`src/rtl/mem_rd_arb_fsm.sv`:
```
// Round-robin read arbiter: grants one requesting channel at a time and sequences
// a multi-beat memory read with per-beat wait-state timeout. Moore outputs only.
module mem_rd_arb_fsm #(
    parameter int NUM_CH = 4,
    parameter int LEN_W  = 4,
    parameter int TO_MAX = 15
) (
    input  logic              clk,
    input  logic              reset_n,
    input  logic [NUM_CH-1:0] go,
    input  logic [LEN_W-1:0]  len,
    input  logic              ws,
    output logic              rd,
    output logic              ds,
    output logic [NUM_CH-1:0] grant,
    output logic [LEN_W-1:0]  beat,
    output logic              err,
    output logic              busy
);

    localparam int PTR_W = $clog2(NUM_CH);
    localparam int CNT_W = (TO_MAX > 0) ? $clog2(TO_MAX + 1) : 1;
    localparam logic [CNT_W-1:0] TO_MAX_C = CNT_W'(TO_MAX);
    localparam logic [PTR_W-1:0] PTR_RST  = PTR_W'(NUM_CH - 1);

    typedef enum logic [2:0] {
        IDLE = 3'd0,
        READ = 3'd1,
        DLY  = 3'd2,
        DONE = 3'd3,
        ERR  = 3'd4
    } state_t;

    state_t            state_q, state_d;
    logic [NUM_CH-1:0] grant_q, grant_d;
    logic [LEN_W-1:0]  beat_q, beat_d;
    logic [LEN_W-1:0]  len_q, len_d;
    logic [CNT_W-1:0]  wcnt_q, wcnt_d;
    logic [PTR_W-1:0]  ptr_q, ptr_d;
    logic [PTR_W-1:0]  gidx_q, gidx_d;

    logic              found_s;
    logic [PTR_W-1:0]  sel_s;
    logic [PTR_W-1:0]  cand_s;

    // Round-robin search: first requester above the last granted channel, with wrap.
    always_comb begin
        found_s = 1'b0;
        sel_s   = '0;
        cand_s  = '0;
        for (int i = 1; i <= NUM_CH; i++) begin
            cand_s = PTR_W'((int'(ptr_q) + i) % NUM_CH);
            if (!found_s && go[cand_s]) begin
                found_s = 1'b1;
                sel_s   = cand_s;
            end else begin
                found_s = found_s;
            end
        end
    end

    // Next-state and datapath update.
    always_comb begin
        state_d = state_q;
        grant_d = grant_q;
        beat_d  = beat_q;
        len_d   = len_q;
        wcnt_d  = wcnt_q;
        ptr_d   = ptr_q;
        gidx_d  = gidx_q;
        case (state_q)
            IDLE: begin
                if (found_s) begin
                    state_d = READ;
                    grant_d = NUM_CH'(1'b1) << sel_s;
                    gidx_d  = sel_s;
                    len_d   = len;
                    beat_d  = '0;
                    wcnt_d  = '0;
                end else begin
                    grant_d = '0;
                end
            end
            READ: begin
                state_d = DLY;
                wcnt_d  = '0;
            end
            DLY: begin
                if (!ws) begin
                    if (beat_q == len_q) begin
                        state_d = DONE;
                    end else begin
                        beat_d  = beat_q + LEN_W'(1'b1);
                        state_d = READ;
                    end
                end else if (wcnt_q == TO_MAX_C) begin
                    state_d = ERR;
                end else begin
                    wcnt_d = wcnt_q + CNT_W'(1'b1);
                end
            end
            DONE, ERR: begin
                state_d = IDLE;
                grant_d = '0;
                beat_d  = '0;
                ptr_d   = gidx_q;
            end
            default: begin
                state_d = IDLE;
                grant_d = '0;
                beat_d  = '0;
                wcnt_d  = '0;
            end
        endcase
    end

    // State and datapath registers.
    always_ff @(posedge clk or negedge reset_n) begin
        if (!reset_n) begin
            state_q <= IDLE;
            grant_q <= '0;
            beat_q  <= '0;
            len_q   <= '0;
            wcnt_q  <= '0;
            ptr_q   <= PTR_RST;
            gidx_q  <= '0;
        end else begin
            state_q <= state_d;
            grant_q <= grant_d;
            beat_q  <= beat_d;
            len_q   <= len_d;
            wcnt_q  <= wcnt_d;
            ptr_q   <= ptr_d;
            gidx_q  <= gidx_d;
        end
    end

    // Moore output decode from the state register.
    always_comb begin
        rd   = 1'b0;
        ds   = 1'b0;
        err  = 1'b0;
        busy = 1'b0;
        case (state_q)
            IDLE: begin
                busy = 1'b0;
            end
            READ, DLY: begin
                rd   = 1'b1;
                busy = 1'b1;
            end
            DONE: begin
                ds   = 1'b1;
                busy = 1'b1;
            end
            ERR: begin
                err  = 1'b1;
                busy = 1'b1;
            end
            default: begin
                busy = 1'b0;
            end
        endcase
    end

    assign grant = grant_q;
    assign beat  = beat_q;

endmodule

```
`config.mk`:
```
export PLATFORM = asap7
export DESIGN_NAME = mem_rd_arb_fsm
export DESIGN_NICKNAME = d
export VERILOG_FILES = /design/src/rtl/mem_rd_arb_fsm.sv
export SDC_FILE = /design/constraint.sdc
export NUM_CORES = 1
export LEC_CHECK = 0
export ABC_CLOCK_PERIOD_IN_PS = 370
export BUFFER_PORTS_ARGS = -buffer_cell BUFx2_ASAP7_75t_R
export CAP_MARGIN = 20
export CORE_ASPECT_RATIO = 0.6
export CORE_MARGIN = 0.75
export CORE_UTILIZATION = 45
export CORNER = TC
export DETAILED_ROUTE_END_ITERATION = 7
export PLACE_DENSITY = 0.69
export SLEW_MARGIN = 20
export SYNTH_ARGS = -nofsm -noshare
export SYNTH_HDL_FRONTEND = slang
export SYNTH_SLANG_ARGS = --single-unit
export TNS_END_PERCENT = 1
```
`constraint.sdc`:
```
# times in ps, capacitances in fF
create_clock -name clk -period 370 [get_ports clk]
set_clock_uncertainty 20 [all_clocks]
set_input_delay 37 -clock clk [delete_from_list [all_inputs] [get_ports clk]]
set_output_delay 37 -clock clk [all_outputs]
set_load 2 [all_outputs]
```
# Word-level counts from Yosys, hierarchy flattened

Index checks and enable logic that the tools add are counted.

Magnitude comparators: 4
$add $sub $neg: 6
Bitwise logic cells: 2
Shift-type cells: 1
Muxes and demuxes: 34
Equality and inequality tests: 12
Reductions and logical operators: 14

Operators by type and width:

| cell                                                                   | count |
|---|---|
| 4-bit two-way mux                                                      | 6 |
| 4-bit one-hot mux with 3 select lines                                  | 2 |
| 2-bit by 3-bit < comparator with 1-bit output (second input constant)  | 4 |
| 1-bit two-way mux                                                      | 12 |
| 2-bit two-way mux                                                      | 5 |
| 2-bit != test (second input constant)                                  | 5 |
| 3-bit two-way mux                                                      | 3 |
| 3-bit one-hot mux with 3 select lines                                  | 1 |
| 4-bit by 1-bit adder with 4-bit output (second input constant)         | 2 |
| 1-bit binary-select mux with 2-bit select                              | 4 |
| 4-bit one-hot mux with 2 select lines                                  | 1 |
| 4-bit AND reduction                                                    | 2 |
| 3-bit by 2-bit equality test with 1-bit output (second input constant) | 2 |
| 2-bit by 1-bit adder with 2-bit output (second input constant)         | 2 |
| 2-bit adder (second input constant)                                    | 2 |
| 4-bit equality test                                                    | 1 |
| 4-bit equality test (second input constant)                            | 1 |
| 2-bit AND reduction                                                    | 2 |
| 2-bit OR reduction                                                     | 2 |
| 4-bit OR reduction                                                     | 1 |
| 1-bit by 2-bit left shift with 4-bit output (first input constant)     | 1 |
| 3-bit by 1-bit equality test with 1-bit output (second input constant) | 1 |
| 3-bit equality test (second input constant)                            | 1 |
| 1-bit logical AND                                                      | 3 |
| other kinds (4)                                                        | 7 |

Bits in registers: 23
Input bits: 11
Output and inout bits: 12
Logic and storage cells: 80

# Depth between registers and ports, before layout

Gate-level depths: netlist of the first run.

Word-level depth: 16
Gate-level depth with buffers: 7
Gate-level depth less buffers: 5

# Worst setup path after synthesis of the first run

No wires, ideal clock.

Path kind: register to register
Start point: reg beat_q[2], in the netlist beat[2]
End point: reg beat_q[3], in the netlist beat[3]
Data required time: 322.9 ps
Data arrival time: 214.6 ps
Library setup time: 27.1 ps
Path buffers: 0
Clock period less this slack: 261.7 ps
Cell stages (with the launch flop): 6
Path slack: 108.3 ps
Cells stage by stage: DFFASRHQNx1 -> XNOR2x2 -> AND4x2 -> OR3x2 -> OR3x1 -> AOI22x1

Cells in the longest elaborated chain, start to end: 4
Elaborated cells between the ends (all ways): 7
Those cells by class: 1 x add/sub; 2 x eq/ne; 3 x mux; 1 x reduce/logical

Ends and longest elaborated chain:

| what                                   | line | source |
|---|---|---|
| start, declared                        | 36   | `logic [LEN_W-1:0] beat_q, beat_d;` |
| start signal, assigned                 | 130  | `beat_q <= beat_d;` |
| 4-bit by 1-bit adder with 4-bit output | 93   | `beat_d = beat_q + LEN_W'(1'b1);` |
| 4-bit two-way mux                      | 90   | `if (beat_q == len_q) begin` |
| 4-bit two-way mux                      | 89   | `if (!ws) begin` |
| 4-bit one-hot mux with 3 select lines  | 71   | `case (state_q)` |

Several ways; a longest one is shown, not always the timed one. The select of a mux whose other input is x is not followed.
A chain may end at the register's enable or synchronous reset.

# Final worst setup path of the first run

Start point: reg state_q[1]
End point: out busy

Cells in the longest elaborated chain, start to end: 3
Elaborated cells between the ends (all ways): 6
Those cells by class: 4 x eq/ne; 1 x mux; 1 x reduce/logical

Ends and longest elaborated chain:

| what                                        | line | source |
|---|---|---|
| start, declared                             | 34   | `state_t state_q, state_d;` |
| start signal, assigned                      | 128  | `state_q <= state_d;` |
| 3-bit equality test (tied with other cells) | 144  | `case (state_q)` |
| 4-bit OR reduction (no line) (*)            | -    |  |
| 1-bit two-way mux (*)                       | 144  |  |
| end, declared                               | 18   | `output logic busy` |

Mark *: on every way between the ends. The rest lies on a longest branch, timed or not.

==> results of run 1 <==
where the power goes:
part           internal (mW)  switching (mW)
sequential             0.100          0.0349
combinational         0.0973           0.113
clock                 0.0111          0.0219
sequential cells by signal, summed over array words and instances, names as in the netlist:
signal / cells
ptr_q: 2
len_q: 4
state_q: 3
gidx_q: 2
wcnt_q: 4
beat: 4
grant: 4
path summary, 6_finish.rpt:
kind	from	endpoint	slack, ps	cells after the start
setup / recovery	state_q[1]	busy	21	5
setup reg to reg	state_q[0]	beat[2]	80	5
hold / removal	ws	state_q[0]	3	3
hold reg to reg	grant[3]	grant[3]	35	1
max in group asynchronous	reset_n	state_q[2]	264	5
min in group asynchronous	reset_n	ptr_q[1]	16	5
per-stage QoR:
stage | utilization, % | hold WS [ps]
finish | 59.0 | 3.45
global route | 59.0 | 4.45
CTS | 59.0 | 3.83
detailed placement | 55.8 | 36.5
global placement | 55.8 | 36.2
floorplan | - | -9.67
worst max-delay path, cell delays in order (launching register included):
cell and delay [ps]:
DFFASRHQNx1 98, INVx1 38, OR3x1 40, AND2x2 30, NAND2x1 13, BUFx2 22
Yosys cell counts, drive strengths merged:
cell | instances | area, um2
OAI22 | 3 | 0.437
OR4 | 4 | 0.408
AND4 | 4 | 0.423
OR2 | 2 | 0.175
XOR2 | 1 | 0.160
TIEHI | 1 | 0.0437
AO21 | 15 | 1.31
AO22 | 1 | 0.131
NOR3 | 1 | 0.160
AOI21 | 5 | 0.583
AND3 | 5 | 0.437
OR3 | 7 | 0.627
DFFASRHQN | 23 | 8.72
AND2 | 3 | 0.262
XNOR2 | 4 | 0.685
INV | 26 | 1.15
NAND2 | 8 | 0.758
NOR2 | 10 | 0.875
BUF | 5 | 0.539
OA21 | 6 | 0.612
AOI22 | 1 | 0.146
AO221 | 2 | 0.306
AO32 | 4 | 0.467
AOI211 | 2 | 0.350
OAI21 | 1 | 0.117
cell type report:
class / count / share of cell area [%]
timing repair buffer: 38 / 11.4
inverter: 26 / 4.71
tap: 36 / 4.29
multi-input combinational: 89 / 38.6
tie: 23 / 4.11
clock buffer: 4 / 1.19
sequential: 23 / 35.7
routing by layer:
layer  wire length (um)  global-route usage, %  share of wire (%)  up-vias
M6                    0                      0                  0        0
M2                  146                   17.5                 41      815
M5                   10                   1.69                2.8        0
M4                   34                   2.63                9.6       18
M1                    -                      -                  -      579
M7                    0                      0                  0        -
M3                  164                   13.0                 46       98
logic make-up after synthesis:
family / share of synthesized area [%]
other: 0.220
xor gates and xnor gates: 4.25
buffers and inverters: 8.50
and+or+nand+nor: 20.7
AOI/OAI and AO/OA: 22.4
DFF: 43.8
==> summary by stage, run 1 <==
Critical path
At the worst endpoint, the required time is 313 ps. STA classifies the critical path startpoint as a flop. The nature of the critical path endpoint is an output pin.

The worst setup path is of the reg -> out kind. Of all nets on the critical path, the largest fanout is 10. Data on the critical path arrives at its endpoint at 292 ps.

Global routing
The first global-routing pass estimated 602 um of wire. The overall global routing resource usage is 7.07%. Global routing finished with a remaining overflow of 0. The via count of the first global-routing pass was 1369. The largest net degree at the start of global routing is 22.

Timing
The worst path in the final design needs a cycle of 349 ps, including I/O delays and setup. The number of slew-limit violations in the final report is 0. Of the available clock period, the critical path in the final layout requires 94.3%.

The total negative setup slack is 0 ps. The transition time at the pin with the least slew margin is 95.4 ps. In this run the tightest slew margin relative to its limit is 70.2%. Static timing analysis puts the maximum clock frequency at 2870 MHz. Setup repair after global routing left no endpoint under its margin.

The final worst setup slack is 21.1 ps. The final count of negative-setup-slack endpoints is 0. The number of hold-slack violations in the final timing report is 0.

Cells and area
The storage element area is 8.72 um2. In the final layout, the share of cells above drive strength 1 is 29.6%. Counting the fill cells in the layout gives 201. The repair_antennas step left the layout with diodes totalling 0. The multi-input combinational cell area is 9.43 um2. The top cell types in the final layout, fill and taps aside, are BUFx2 (40), INVx1 (25), DFFASRHQNx1 (23), TIEHIx1 (23), AO21x1 (15). The layout-stage area growth over the synthesis result is 22.9%. The final design area excluding fillers is 24.5 um2. For this run, the number of standard cells in the final layout without fillers is 239. The net count reported at finish is 215. Leaving out fill and tap cells, the most frequent cell in the layout is BUFx2.

Clock network
The buffer depth of the longest clock path is 2. Once the clock tree was built, the setup fixing pass inserted 0 buffers. Buffers inserted during clock tree synthesis total 3. In this run the number of H-tree levels came out at 1. Clock latency on the worst-skew pair, taken at its later pin, is 49 ps. Clock tree synthesis found a total of 23 sinks.

TritonCTS built the clock tree. The root buffer cell chosen for the clock tree is BUFx2. The clock transition time at the flip-flop clock pins of the worst setup and hold paths is 40 ps. For this design, the CTS-stage hold fixing added 14 buffers. The number of gates resized after CTS is 0.

Synthesis
Sequential cells were found to cover 43.8% of the synthesized design area. The number of warnings issued by yosys is 1. Counting flops and latches in the post-synthesis netlist gives 23. The gate count after technology mapping is 144.

The synthesized netlist occupies a cell area of 19.9 um2. In this run the mean area of a mapped cell was 0.138 um2. Counting distinct cell types in the post-synthesis netlist gives 33.

Place
After legalization and detailed placement, the total HPWL measured 266 um. The placed instance area is 23.1 um2. In this run, placement finished with an instance count of 221. The count of input and output buffers is 22. The final weighted congestion in routability-driven placement is 0.562.

The pre-CTS worst setup slack is 83.1 ps.

Flow run
The tool flagged a number of max-cap violations equal to 0.

Detailed routing
In the routed layout, each cell is associated on average with a via count of 6.32. The routed design has 355 um of wire. For this block, the via count after detailed routing is 1510.

The detail-routed net length per standard cell is 1.49 um. The number of optimization iterations in the first detailed-route pass is 2. The first routing iteration left 25 violations. The remaining antenna violation count is 0. For this run, design rule violations remaining after detail routing come to 0.

Worst hold path
The class of the worst hold path is in -> reg.

Die
The number of top-level pins is 23. The number of rows created at floorplan is 18. In this run the horizontal extent of the chip is 10.1 um. For this configuration, the core starts out at a cell density of 48.0%.

The floorplan step defined a die boundary enclosing 67.0 um2. Measured along the y axis, the die boundary spans 6.65 um. The placeable core area is 41.5 um2.

Pwr
The overall power is 0.378 mW. The standby leakage power is 15.5 nW. The power density over the cells is 15500 nW/um2. VDD sags by at most 3540 uV.

Status
The run finished with clean final reports.
Note: power is estimated with default switching activity, not from simulation.
==> run 2: changes to the inputs <==
--- a/config.mk
+++ b/config.mk
@@ -10,10 +10,10 @@
 export CAP_MARGIN = 20
 export CORE_ASPECT_RATIO = 0.6
 export CORE_MARGIN = 0.75
-export CORE_UTILIZATION = 45
+export CORE_UTILIZATION = 40
 export CORNER = TC
 export DETAILED_ROUTE_END_ITERATION = 7
-export PLACE_DENSITY = 0.69
+export PLACE_DENSITY = 0.63
 export SLEW_MARGIN = 20
 export SYNTH_ARGS = -nofsm -noshare
 export SYNTH_HDL_FRONTEND = slang
==> run 2 against run 1 <==
Die area is 10% higher. Global-route usage is 0.65 points lower. Sequential power hardly changed. Non-clock buffer count stayed put. Sequential cell count stayed put. Critical endpoint unchanged. Largest cell class unchanged. Highest routed layer unchanged.
==> summary by stage, run 2 (synthesis results as in run 1) <==
Clock network
The TritonCTS buffer count was 3 (unchanged). The number of H-tree levels is 1 (unchanged). The later-pin clock latency in the skew report is 50 ps (about the same). The clock sink count is 23 (unchanged).

Clock tree synthesis selected as its root buffer the cell BUFx2. The buffer depth of the longest clock path is 2 (unchanged). The clock transition time at the flip-flop clock pins of the worst setup and hold paths was 42 ps (+2 ps). The number of gates resized after CTS is 0 (unchanged). TritonCTS built the clock tree.

Detailed routing
The number of vias in the routed layout was 1498 (-0.79%). The final wirelength came to 370 um (+4.2%). The detail-routed net length per standard cell is 1.52 um (+2.5%). The routed via count divided by cell count was 6.16 (-2.4%). The uppermost metal layer occupied by signal nets is M5. The number of optimization iterations in the first detailed-route pass is 4 (+2).

The M3 layer wire length in the routed design is 177 um (+7.9%). The M4 wire length is 31 um (-8.8%). The DRC violation count after routing is 0 (unchanged). The wire length on M2 came to 153 um (+4.8%). The first-iteration detailed-routing DRC count is 16 (-36%). The remaining antenna violation count came to 0 (unchanged).

Flow run
The max-capacitance violation count was 0 (unchanged).

Die
The area of the die is 73.8 um2 (+10%). The chip height is 6.96 um (+4.7%). The number of rows created at floorplan came to 20 (+2). The initial core utilization is 40.6% (-7.4 points). The chip width was 10.6 um (+5.2%).

The number of top-level pins is 23 (unchanged). The placeable core area is 49.0 um2 (+18%).

Cells and area
The number of inserted filler cells in the final layout was 274 (+36%). The library cell used most frequently in the layout, excluding fill and tap cells, is BUFx2. The final design utilization is 50.4% (-8.5 points). The final design area excluding fillers is 24.7 um2 (+1.0%). In the layout the commonest cells are BUFx2 (39), INVx1 (25), DFFASRHQNx1 (23), TIEHIx1 (23), AO21x1 (15). From synthesis to final layout, the design area changed by 24.2%. The net count reported at finish is 215 (unchanged). The proportion of layout cells with a drive suffix above 1 is 29.6% (unchanged). The total inserted antenna cells is 0 (unchanged).

Timing
The total negative setup slack came to 0 ps (unchanged). The final count of negative-setup-slack endpoints is 0 (unchanged). Setup repair after global routing left no endpoint under its margin. The relative slew slack is 70.5% (+0.27 points). The transition time at the pin with the least slew margin came to 94.5 ps (-0.856 ps). The number of slew-limit violations in the final report came to 0 (unchanged).

The number of hold-slack violations in the final timing report is 0 (unchanged). The final cycle utilization of the critical path is 93.9% (-0.37 points). The maximum clock frequency is 2880 MHz (+0.39%). The time the worst path needs with I/O delays and setup is 348 ps (-1.36 ps). The final worst setup slack is 22.5 ps (+1.36 ps).

Worst hold path
The worst hold path begins at ws. The worst hold path belongs to the class in -> reg.

Critical path
The largest fanout on the critical path is 10 (unchanged). The required time of the worst setup path is 313 ps (about the same). The nature of the critical path endpoint is an output pin. The setup path with the least slack is of type reg -> out. STA classifies the critical path startpoint as a flop. The startpoint of the most critical register-to-register path is beat[0]. The data arrival time of the critical path is 291 ps (about the same). The beginning of the critical path is state_q[1].

Place
The placed instance area was 23.3 um2 (+0.50%). The pre-CTS worst setup slack came to 87.1 ps (+4.05 ps). The count of input and output buffers was 22 (unchanged). The HPWL after detailed placement was 279 um (+4.7%). The final weighted congestion in routability-driven placement is 0.548 (-2.4%).

Pwr
The maximum resistive drop on vdd is 3740 uV (+5.6%). The standby leakage power is 15.7 nW (+1.5%). The overall power is 0.389 mW (+2.9%). The power density over the cells is 15800 nW/um2 (+1.9%).

Global routing
The overall global routing resource usage is 6.42% (-0.65 points). The largest net degree at the start of global routing is 22 (unchanged). The first-pass GRT wire length is 610 um (+1.3%). The via count of the first global-routing pass was 1349 (-1.5%). The remaining global-route overflow is 0 (unchanged).

Status
The run finished with clean final reports.
==> run 2: cell types whose count changed in the layout (fill, tap and decap cells not counted) <==
cell / change
BUFx10: +1
BUFx2: -1
==> run 2: per-stage QoR <==
stage	cells	hold slack [ps]
floorplan	166	-9.67
global placement	225	36.3
detailed placement	225	36.9
CTS	243	4.29
global route	243	7.06
finish	243	5.42
==> run 2: routing by layer <==
| layer | track usage, % | up-vias |
|---|---|---|
| M7 | 0 | - |
| M6 | 0 | 0 |
| M2 | 14.9 | 830 |
| M1 | - | 577 |
| M5 | 1.11 | 0 |
| M4 | 2.55 | 14 |
| M3 | 12.8 | 77 |
==> run 2: layout make-up <==
type | instances | area [um2] | share of cell area, %
inverters | 26 | 1.15 | 4.66
clock buffers | 4 | 0.423 | 1.71
repair buffers | 38 | 2.80 | 11.3
multi-input cells | 89 | 9.43 | 38.2
well taps | 40 | 1.17 | 4.72
tie cells | 23 | 1.01 | 4.07
flip-flops and latches | 23 | 8.72 | 35.3
==> run 2: path summary, 6_finish.rpt <==
kind | end | slack, ps | cells past startpoint
max in group asynchronous | grant[2] | 266 | 5
min reg2reg | grant[1] | 35 | 1
max | busy | 22 | 5
min in group asynchronous | ptr_q[1] | 15 | 5
max reg2reg | beat[1] | 80 | 5
min | state_q[0] | 5 | 3
==> run 2: power breakdown <==
group / switching, mW / total [mW] / internal [mW]
logic: 0.114 / 0.211 / 0.0973
registers: 0.0350 / 0.135 / 0.100
clock network: 0.0233 / 0.0430 / 0.0197
==> run 2: what timing repair did <==
action                                  4_1_cts  5_1_grt
endpoints found under the setup margin        0        0
hold buffers                                 14        0
setup buffers                                 0        0
endpoints found under the hold margin        29        0
==> run 2: worst max-delay path, stage by stage, from the launching register on <==
cell	delay [ps]
DFFASRHQNx1	98
INVx1	37
OR3x1	39
AND2x2	29
NAND2x1	13
BUFx2	22
